===== src/rtl/mask_store.sv =====
// mask_store
// Store-data merge unit for the memory stage. It builds the 32-bit word that is
// written back to data memory for sw/sh/sb. The low byte or halfword of the store
// source register is laid over the current memory word at the addressed lane.
// The result is registered and feeds the data-memory write-data port one cycle
// later. A new operation is accepted every cycle, with no handshake.
//
// Ports
//   Clk          in   1   system clock, rising-edge active
//   Reset        in   1   synchronous active-high reset
//   MemAdr       in   2   byte offset within the word (address bits [1:0])
//   MemData      in   32  current contents of the addressed memory word
//   RegData      in   32  store source register value
//   Bytes2Store  in   2   store size: 3=sw, 2=sh, 1=sb, 0=no store
//   out          out  32  merged word to write to memory (registered)
//   ByteEn       out  4   lanes taken from RegData, bit i = byte [8i+7:8i] (registered)
//   Misaligned   out  1   sh with odd offset or sw with nonzero offset (registered)

module mask_store (
  input  logic        Clk,
  input  logic        Reset,
  input  logic [1:0]  MemAdr,
  input  logic [31:0] MemData,
  input  logic [31:0] RegData,
  input  logic [1:0]  Bytes2Store,
  output logic [31:0] out,
  output logic [3:0]  ByteEn,
  output logic        Misaligned
);

  typedef enum logic [1:0] {
    SIZE_NONE = 2'd0,
    SIZE_BYTE = 2'd1,
    SIZE_HALF = 2'd2,
    SIZE_WORD = 2'd3
  } store_size_t;

  store_size_t size;
  logic [7:0]  store_byte;
  logic [15:0] store_half;
  logic [31:0] merged;
  logic [3:0]  lane_en;
  logic        misaligned_next;

  assign size       = store_size_t'(Bytes2Store);
  // Only the low part of RegData can ever reach the output for sub-word stores.
  assign store_byte = RegData[7:0];
  assign store_half = RegData[15:0];

  // Select the replacement lanes for each store size. Every branch assigns
  // every bit, so unselected lanes always carry MemData and never X.
  always_comb begin
    merged          = MemData;
    lane_en         = 4'h0;
    misaligned_next = 1'b0;
    case (size)
      SIZE_WORD: begin
        // The data is the whole register even when the offset is bad. The
        // flag lets the memory stage decide how to handle it.
        merged          = RegData;
        lane_en         = 4'hF;
        misaligned_next = (MemAdr != 2'b00);
      end
      SIZE_HALF: begin
        // MemAdr[0] does not select data. It only raises the misalignment flag.
        if (MemAdr[1]) begin
          merged  = {store_half, MemData[15:0]};
          lane_en = 4'hC;
        end else begin
          merged  = {MemData[31:16], store_half};
          lane_en = 4'h3;
        end
        misaligned_next = MemAdr[0];
      end
      SIZE_BYTE: begin
        case (MemAdr)
          2'd0: begin
            merged  = {MemData[31:8], store_byte};
            lane_en = 4'h1;
          end
          2'd1: begin
            merged  = {MemData[31:16], store_byte, MemData[7:0]};
            lane_en = 4'h2;
          end
          2'd2: begin
            merged  = {MemData[31:24], store_byte, MemData[15:0]};
            lane_en = 4'h4;
          end
          default: begin
            merged  = {store_byte, MemData[23:0]};
            lane_en = 4'h8;
          end
        endcase
      end
      default: begin
        merged          = MemData;
        lane_en         = 4'h0;
        misaligned_next = 1'b0;
      end
    endcase
  end

  // Output register. Reset wins over any operation presented on the same edge.
  always_ff @(posedge Clk) begin
    if (Reset) begin
      out        <= 32'h0;
      ByteEn     <= 4'h0;
      Misaligned <= 1'b0;
    end else begin
      out        <= merged;
      ByteEn     <= lane_en;
      Misaligned <= misaligned_next;
    end
  end

endmodule


===== config.mk =====
export PLATFORM = ihp-sg13g2
export DESIGN_NAME = mask_store
export DESIGN_NICKNAME = d
export VERILOG_FILES = /design/src/rtl/mask_store.sv
export SDC_FILE = /design/constraint.sdc
export NUM_CORES = 1
export LEC_CHECK = 0
export BUFFER_PORTS_ARGS = -buffer_cell sg13g2_buf_2
export CAP_MARGIN = 40
export CORE_MARGIN = 24
export CORE_UTILIZATION = 48
export CTS_BUF_LIST = sg13g2_buf_2 sg13g2_buf_4 sg13g2_buf_8
export DETAILED_ROUTE_END_ITERATION = 6
export PLACE_DENSITY = 0.83
export SYNTH_ARGS = -nofsm -noshare
export SYNTH_HDL_FRONTEND = slang
export SYNTH_SLANG_ARGS = --single-unit

===== constraint.sdc =====
create_clock -name Clk -period 0.95 [get_ports Clk]
set_clock_uncertainty 0.15 [all_clocks]
set_input_delay 0 -clock Clk [delete_from_list [all_inputs] [get_ports Clk]]
set_output_delay 0 -clock Clk [all_outputs]
set_load 0.01 [all_outputs]

==> qor.yml, run 1 <==
status: "complete, no violations"
top_layer: "Metal5"
antenna_left: 0
p_leak_nw: 113.0
setup_slack_ps: 21.09
setup_viol: 0
power_density_nw_per_um2: 614.1
required_ps: 890
worstSetupEndpointType: "flop"
critPathArrivalTime_ps: 870
vias: 2493
max_freq_mhz: 1077
rows: 21
grt.total_usage_pct: 10.57
dp_slack_ps: -36.13
critPathSlowestCell: "dlygate4sd3_1"
htreeDepth: 3
start_util_pct: 51.16
mostFrequentLayoutCell: "buf_2"
clkTransAtPathRegs_ps: 40
netlist_area_um2: 3431
mostFrequentLayoutCells: "buf_2, dlygate4sd3_1, dfrbpq_1, tiehi, a22oi_1"
wl_per_cell_um: 31.17
core_um2: 6706
cts_inserted_buffers: 9
grt_pass1_wl_um: 19760
nNetsFinal: 506
setup_tns_ps: 0
fin_util_pct: 90.07
num_antenna_cells: 0
crit_top_cell: "buf_2"
drv_cap: 0
taps: 0
drtPass1Iterations: 4
clock-sinks: 37
yosysSeqAreaShare_pct: 52.85
cts-root-buf: "buf_4"
yosys.area.top_type_share_pct: 52.85
die_area_um2: 17570
synth_area_leaders: "dfrbpq_1, a22oi_1, a21oi_1"
stdcell_area_um2: 6040
finalNonFillerCells: 437
die_h_um: 132.5
yosysWarnings: 1
cp_max_fo: 8
vias_per_cell: 5.705
hpwl_um: 8371
grt_pass1_vias: 2469
avgSynthCellArea_um2: 16.99
placed_cell_area_um2: 4694
routed_wl_um: 13620
hold_viol: 0
drt_iter0_markers: 209
holdPathStages: 4
fill_cells: 171
drc: 0
rsz0062_at_grt: "false"
startpoint_type: "input port"
maxSlewViolCount: 0
grt_overflow: 0
antenna_found_initial: 0
synth.distinct_cells: 23
io_buffer_count: 106
crit_type: "in -> reg"
worstHoldPathType: "in -> reg"
synth_top_cell_by_area: "dfrbpq_1"
fin_crit_ps: 928.9
final_layout_size_suffix_gt1_share_pct: 29.52
max_stage_delay_ps: 370
dp.cells: 352
worst_hold_startpoint: "MemAdr[0]"
maxSlewHeadroom_pct: 91.89
metal3WireLength_um: 5641
place.gp.congestion: 0.5954
worstPathCellList: "dlygate4sd3_1, buf_2, buf_2, buf_2, a21oi_1"
dr_wl_metal4_um: 1155
drv_fanout: 0
hold_end: "ByteEn[1]"
io_pins: 107
drt-metal2-wl_um: 6784
cts_setup_buffers: 0
synthCells: 202
syn_to_final_growth_pct: 76.04
grt_max_degree: 9
vdd_drop_max_mv: 8.291
fin_crit_sh_pct: 97.78
ys_ff_latch: 37
cts_tree: "done"
clockBufferDepth: 2
die_x_um: 132.5
tightest_slew_ps: 203.3
==> cells in the mapped netlist <==
master    count
dfrbpq_1     37
a22oi_1      36
a21oi_1      26
and2_1       20
nor2_1       18
nand2_1       9
buf_2         8
nand2b_1      8
o21ai_1       8
mux2_1        7
buf_1         5
buf_4         3
inv_1         3
nor2b_1       3
and3_1        2
buf_8         2
nand2b_2      1
nand3_1       1
nand3b_1      1
nor2_2        1
nor3_1        1
or2_1         1
tiehi         1
==> worst max-delay path: cells and delay by family <==
kind,cells,cell delay [ps]
buf+inv,4,750
compound gates,1,110
==> power breakdown <==
group,internal [mW],total [mW],switching (mW)
Sequential,2.23,2.25,0.0199
Combinational,0.409,0.729,0.320
Clock,0.357,0.732,0.376
Total,2.99,3.71,0.716
==> logic make-up after synthesis <==
family,Yosys count,synth area share (%)
other,1,0.2116
DFF,37,52.85
buffers and inverters,21,6.295
and+or+nand+nor,66,16.56
muxes,7,3.703
AOI/OAI and AO/OA,70,20.38
==> metrics by stage <==
| stage | power [mW] | hold WS [ps] |
|---|---|---|
| final | 3.709 | 22.83 |
| after detailed placement | 2.772 | 24.52 |
| after floorplan | 2.507 | -44.24 |
| after CTS | 3.668 | 6.483 |
| after global placement | 2.757 | 18.97 |
| after global routing | 3.840 | 32.17 |
==> what timing repair did <==
item | CTS | global route
hold buffers | 73 | 0
gates resized for setup | 0 | 3
endpoints found under the setup margin | 0 | 5
hold endpoints to repair | 34 | 0
==> registers in the layout (all words and copies together) (netlist names) <==
signal,cells
ByteEn,4
Misaligned,1
out,32
==> routing by layer <==
metal | up-vias | GRT usage (%)
Metal5 | - | 0
Metal4 | 2 | 0.7606
Metal2 | 1137 | 28.11
Metal3 | 182 | 15.04
Metal1 | 1172 | -
==> area by class of cell <==
cell class              instances  area [um^2]  share of cell area (%)
clock buffers                   9        130.6                   2.163
clock inverters                 3        16.33                  0.2704
inverters                       3        18.14                  0.3004
multi-input cells             143         1401                   23.19
flip-flops and latches         37         1813                   30.01
tie cells                      37        268.5                   4.446
repair buffers                205         2393                   39.62
==> how the worst max path moves through the flow <==
stage	cells past startpoint	slack, ps	from	to
4_1_cts	7	40	Bytes2Store[0]	Misaligned
3_3_place_gp	6	-7	Bytes2Store[0]	out[6]
6_report	5	20	Reset	out[2]
3_5_place_dp	6	-40	Bytes2Store[0]	out[5]
2_1_floorplan	7	110	Bytes2Store[0]	out[7]
5_1_grt	7	2	Bytes2Store[0]	Misaligned
No activity file was read; power rests on OpenSTA's default activity.
==> run 2: changes to the inputs <==
--- a/config.mk
+++ b/config.mk
@@ -8,10 +8,10 @@
 export BUFFER_PORTS_ARGS = -buffer_cell sg13g2_buf_2
 export CAP_MARGIN = 40
 export CORE_MARGIN = 24
-export CORE_UTILIZATION = 48
+export CORE_UTILIZATION = 52
 export CTS_BUF_LIST = sg13g2_buf_2 sg13g2_buf_4 sg13g2_buf_8
 export DETAILED_ROUTE_END_ITERATION = 6
-export PLACE_DENSITY = 0.83
+export PLACE_DENSITY = 0.89
 export SYNTH_ARGS = -nofsm -noshare
 export SYNTH_HDL_FRONTEND = slang
 export SYNTH_SLANG_ARGS = --single-unit
==> constraint.sdc (replaced) <==
create_clock -name Clk -period 1.1 [get_ports Clk]
set_clock_uncertainty 0.15 [all_clocks]
set_input_delay 0 -clock Clk [delete_from_list [all_inputs] [get_ports Clk]]
set_output_delay 0 -clock Clk [all_outputs]
set_load 0.01 [all_outputs]
==> qor.yml, run 2 <==
status: "did not finish"
haltStage: "4_1_cts"
error: "[ERROR DPL-0038] Utilization greater than 100%, impossible to legalize"
die_x_um: 129.2
start_util_pct: 55.95
cts_inserted_buffers: 9
synth.distinct_cells: 23
yosysMostFrequentCell: "dfrbpq_1"
netlist_area_um2: 3431
avgSynthCellArea_um2: 16.99
netlist_top_cells_count: "dfrbpq_1, a22oi_1, a21oi_1, and2_1, nor2_1"
yosys.area.top_type_share_pct: 52.85
yosysSeqAreaShare_pct: 52.85
die_h_um: 129.2
clockBufferDepth: 2
clock-sinks: 37
yosysWarnings: 1
rows: 20
cts_setup_buffers: 0
place.gp.congestion: 0.5947
io_pins: 107
io_buffer_count: 106
ys_ff_latch: 37
synth_top_cell_by_area: "dfrbpq_1"
synthCells: 202
ys.flop_type: "dfrbpq_1"
htreeDepth: 3
synth_area_leaders: "dfrbpq_1, a22oi_1, a21oi_1"
cts_resized: 0
cts_hold_buf: 91
hpwl_um: 8189
cts-root-buf: "buf_4"
[run 2: cells by family after synthesis]
family | count (synthesis) | share of synthesized area (%)
other cells | 1 | 0.2116
simple gates | 66 | 16.56
buf+inv | 21 | 6.295
compound gates | 70 | 20.38
mux | 7 | 3.703
flops | 37 | 52.85
[run 2: stage by stage]
step	setup slack, ps	cell area [um^2]	cells
2_1_floorplan	263.6	3692	238
3_3_place_gp	132.0	4603	345
3_5_place_dp	101.5	4603	345
==> run 3: changes to the inputs <==
--- a/config.mk
+++ b/config.mk
@@ -8,10 +8,9 @@
 export BUFFER_PORTS_ARGS = -buffer_cell sg13g2_buf_2
 export CAP_MARGIN = 40
 export CORE_MARGIN = 24
-export CORE_UTILIZATION = 52
-export CTS_BUF_LIST = sg13g2_buf_2 sg13g2_buf_4 sg13g2_buf_8
+export CORE_UTILIZATION = 39
 export DETAILED_ROUTE_END_ITERATION = 6
-export PLACE_DENSITY = 0.89
+export PLACE_DENSITY_LB_ADDON = 0.15
 export SYNTH_ARGS = -nofsm -noshare
 export SYNTH_HDL_FRONTEND = slang
 export SYNTH_SLANG_ARGS = --single-unit
==> qor.yml, run 3 (same netlist as run 1, synthesis figures left out) <==
pwr-share-clk_pct: 19.5
largest_reg_flops: 32
vias: 2271
core_um2: 8491
p_leak_nw: 202.8
die_h_um: 141.8
crit_type: "in -> reg"
clockBufferDepth: 2
largestRegisters: "out: 32 flops, ByteEn: 4 flops, Misaligned: 1 flops"
drtPass1Iterations: 4
critPathSlowestCell: "dlygate4sd3_1"
max_freq_mhz: 938.5
mostFrequentLayoutCell: "buf_2"
dr_wl_metal4_um: 729
nNetsFinal: 508
p_int_mw: 2.605
wl_per_cell_um: 27.60
worstHoldPathType: "in -> reg"
antenna_found_initial: 0
worstPathCellList: "buf_2, buf_1, and3_2, a22oi_1, dlygate4sd3_1, a21oi_1"
fin_crit_ps: 1066
io_pins: 107
final_layout_size_suffix_gt1_share_pct: 28.93
io_buffer_count: 106
die_x_um: 141.8
cp_top_family: "buffers and inverters"
place.gp.congestion: 0.5959
grt_pass1_vias: 2266
fin_util_pct: 72.46
cts_inserted_buffers: 9
vias_per_cell: 5.173
clkTransAtPathRegs_ps: 40
start_util_pct: 40.41
cp_num_buf_inv: 3
clock-sinks: 37
maxSlewViolCount: 0
cts_tree: "done"
dp.cells: 345
required_ps: 1050
hold_viol: 0
p_sw_mw: 0.5845
finalNonFillerCells: 439
drv_cap: 0
cts-root-buf: "buf_4"
maxSlewHeadroom_pct: 92.61
combPwrFrac_pct: 19.7
top_layer: "Metal5"
antenna_left: 0
swShare_pct: 18.32
hpwl_um: 8200
num_antenna_cells: 0
grt_overflow: 0
status: "complete, no violations"
grt_max_degree: 9
max_stage_delay_ps: 390
setup_viol: 0
cp_max_fo: 8
drt_iter0_markers: 258
worstSetupEndpointType: "flop"
routed_wl_um: 12120
drt-metal2-wl_um: 6439
power_density_nw_per_um2: 518.5
p_seq_share_pct: 60.8
vdd_drop_max_mv: 7.550
setup_tns_ps: 0
fin_total_pwr_mw: 3.190
grt_pass1_wl_um: 17500
drv_fanout: 0
metal3WireLength_um: 4932
htreeDepth: 3
rsz0062_at_grt: "true"
tightest_slew_ps: 185.3
fin_crit_sh_pct: 96.87
mostFrequentLayoutCells: "buf_2, dlygate4sd3_1, dfrbpq_1, tiehi, a22oi_1"
rows: 24
critPathArrivalTime_ps: 1020
die_area_um2: 20110
taps: 0
drc: 0
regMostFlops: "out"
syn_to_final_growth_pct: 79.32
startpoint_type: "input port"
grt.total_usage_pct: 8.331
==> run 3: area by class of cell <==
class                   instances  area (um^2)
clock inverters                 3        16.33
tie cells                      37        268.5
flip-flops and latches         37         1813
fillers                       399         2339
inverters                       3        16.33
multi-input cells             143         1397
clock buffers                   9        130.6
repair buffers                207         2511
==> run 3: per-layer routing <==
layer	GRT usage, %	vias to the layer above
Metal1	-	1181
Metal2	22.19	1008
Metal3	12.05	79
Metal5	0	-
Metal4	0.3034	3
==> run 3: worst paths after layout <==
path / start / to / slack (ps) / cells past startpoint
worst min-delay path: Bytes2Store[0] / ByteEn[0] / 20 / 4
worst max-delay path: MemAdr[1] / out[24] / 30 / 6
==> run 3: repair_timing <==
| item | 4_1_cts | 5_1_grt |
|---|---|---|
| setup endpoints to repair | 0 | 10 |
| hold buffers | 82 | 0 |
| endpoints found under the hold margin | 36 | 0 |
| resized for setup | 0 | 4 |
| setup buffers | 0 | 0 |
==> run 3: metrics by stage <==
step	hold slack (ps)	worst slack (ps)	area, um^2
after detailed placement	22.74	107.5	4661
after floorplan	-44.24	263.6	3692
after global placement	21.84	104.6	4661
after CTS	1.325	14.29	6147
after global routing	20.73	-22.96	6153
final	19.84	34.44	6153
==> run 3: power groups by stage <==
stage | Clock, mW | Combinational (mW) | Sequential, mW
2_1_floorplan | 0 | 0.187 | 1.98
3_3_place_gp | 0 | 0.429 | 1.96
3_5_place_dp | 0 | 0.433 | 1.96
4_1_cts | 0.638 | 0.619 | 1.94
5_1_grt | 0.710 | 0.683 | 1.94
6_report | 0.622 | 0.629 | 1.94
==> run 4: changes to the inputs <==
--- a/config.mk
+++ b/config.mk
@@ -10,7 +10,7 @@
 export CORE_MARGIN = 24
 export CORE_UTILIZATION = 39
 export DETAILED_ROUTE_END_ITERATION = 6
-export PLACE_DENSITY_LB_ADDON = 0.15
+export PLACE_DENSITY = 0.69
 export SYNTH_ARGS = -nofsm -noshare
 export SYNTH_HDL_FRONTEND = slang
 export SYNTH_SLANG_ARGS = --single-unit
==> qor.yml, run 4 (same netlist as run 1, synthesis figures left out) <==
regMostFlops: "out"
critPathArrivalTime_ps: 990
setup_slack_ps: 68.36
setup_viol: 0
largestRegisters: "out: 32 flops, ByteEn: 4 flops, Misaligned: 1 flops"
grt_max_degree: 9
fin_crit_sh_pct: 93.79
vdd_drop_max_mv: 5.030
cts_tree: "done"
holdPathStages: 4
cts_setup_buffers: 0
grt_overflow: 0
grt.busiest_layer: "Metal2"
worstPathCellList: "buf_2, dlygate4sd3_1, nor2_1, nor3_1, dlygate4sd3_1"
fill_cells: 399
dp_slack_ps: 70.06
cts_resized: 0
max_stage_delay_ps: 390
cts-root-buf: "buf_4"
stdcell_area_um2: 5931
grt_pass1_wl_um: 17320
rows: 24
drv_fanout: 0
htreeDepth: 3
status: "complete, no violations"
cp_max_fo: 5
placed_cell_area_um2: 4625
fin_util_pct: 69.85
io_pins: 107
hold_end: "out[3]"
drtPass1Iterations: 4
hold_ws_ps: 34.13
antenna_found_initial: 0
hpwl_um: 8479
io_buffer_count: 106
drc: 0
taps: 0
grtUsagemetal3_pct: 12.03
clkTransAtPathRegs_ps: 40
drt_iter0_markers: 161
max_freq_mhz: 969.3
antenna_left: 0
required_ps: 1060
start_util_pct: 40.41
num_antenna_cells: 0
grtUsagemetal2_pct: 22.05
metal4_usage_pct: 0.1867
vias_per_cell: 5.264
worstHoldPathType: "in -> reg"
critPathSlowestCell: "dlygate4sd3_1"
hold_viol: 0
maxSlewHeadroom_pct: 89.82
rsz0062_at_grt: "false"
worst_hold_startpoint: "Bytes2Store[1]"
power_density_nw_per_um2: 533.3
clockBufferDepth: 2
cts_inserted_buffers: 9
grt.total_usage_pct: 8.270
tightest_slew_ps: 255.2
nNetsFinal: 497
syn_to_final_growth_pct: 72.87
die_x_um: 141.8
largest_reg_flops: 32
startpoint_type: "input port"
crit_top_cell: "dlygate4sd3_1"
maxSlewViolCount: 0
clock-sinks: 37
mostFrequentLayoutCells: "buf_2, dlygate4sd3_1, dfrbpq_1, tiehi, a22oi_1"
worstSetupEndpointType: "flop"
wl_per_cell_um: 28.20
crit_type: "in -> reg"
place.gp.congestion: 0.6079
final_layout_size_suffix_gt1_share_pct: 28.27
p_leak_nw: 212.5
grt_pass1_vias: 2239
fin_crit_ps: 1032
drv_cap: 0
die_area_um2: 20110
setup_tns_ps: 0
core_um2: 8491
vias: 2253
routed_wl_um: 12070
mostFrequentLayoutCell: "buf_2"
die_h_um: 141.8
## run 4: changes by cell type in the layout (fill, tap and decap cells not counted), sizes merged
| cell | change |
|---|---|
| dlygate4sd3 | -11 |
## run 4: what timing repair did
action	4_1_cts	5_1_grt
endpoints found under the hold margin	37	2
hold buffers	71	1
setup endpoints to repair	0	2
## run 4: final cells by class
class	instances	area (um^2)	area share, %
clock buffers	9	130.6	2.203
inverters	3	16.33	0.2753
tie cells	37	268.5	4.527
clock inverters	3	16.33	0.2753
flip-flops and latches	37	1813	30.56
repair buffers	196	2292	38.64
multi-input cells	143	1395	23.52
## run 4: how the worst max path moves through the flow
| stage | startpoint | end | slack, ps | depth (start not counted) |
|---|---|---|---|---|
| global placement | MemAdr[1] | out[12] | 100 | 6 |
| floorplan | Bytes2Store[0] | out[7] | 260 | 7 |
| global route | MemAdr[0] | Misaligned | 40 | 5 |
| CTS | Bytes2Store[1] | Misaligned | 30 | 5 |
| finish | MemAdr[0] | Misaligned | 70 | 5 |
| detailed placement | Bytes2Store[0] | out[2] | 70 | 6 |
## run 4: worst max-delay path: cells and delay by family
family	cells	cell delay [ps]
buffers and inverters	3	860
AND/OR/NAND/NOR	2	130
## run 4: report_power, final
| part | internal (mW) | switching, mW |
|---|---|---|
| clock network | 0.308 | 0.325 |
| logic | 0.339 | 0.254 |
| registers | 1.92 | 0.0139 |
| total | 2.57 | 0.592 |
## run 4: routing by layer
layer,routed length [um],vias to the layer above
Metal5,0,-
Metal4,468,0
Metal3,5031,97
Metal2,6570,1002
Metal1,-,1154
## run 4: metrics by stage
step / power, mW / instances
finish: 3.163 / 428
CTS: 3.166 / 428
global placement: 2.374 / 345
floorplan: 2.166 / 238
detailed placement: 2.384 / 345
global route: 3.296 / 428
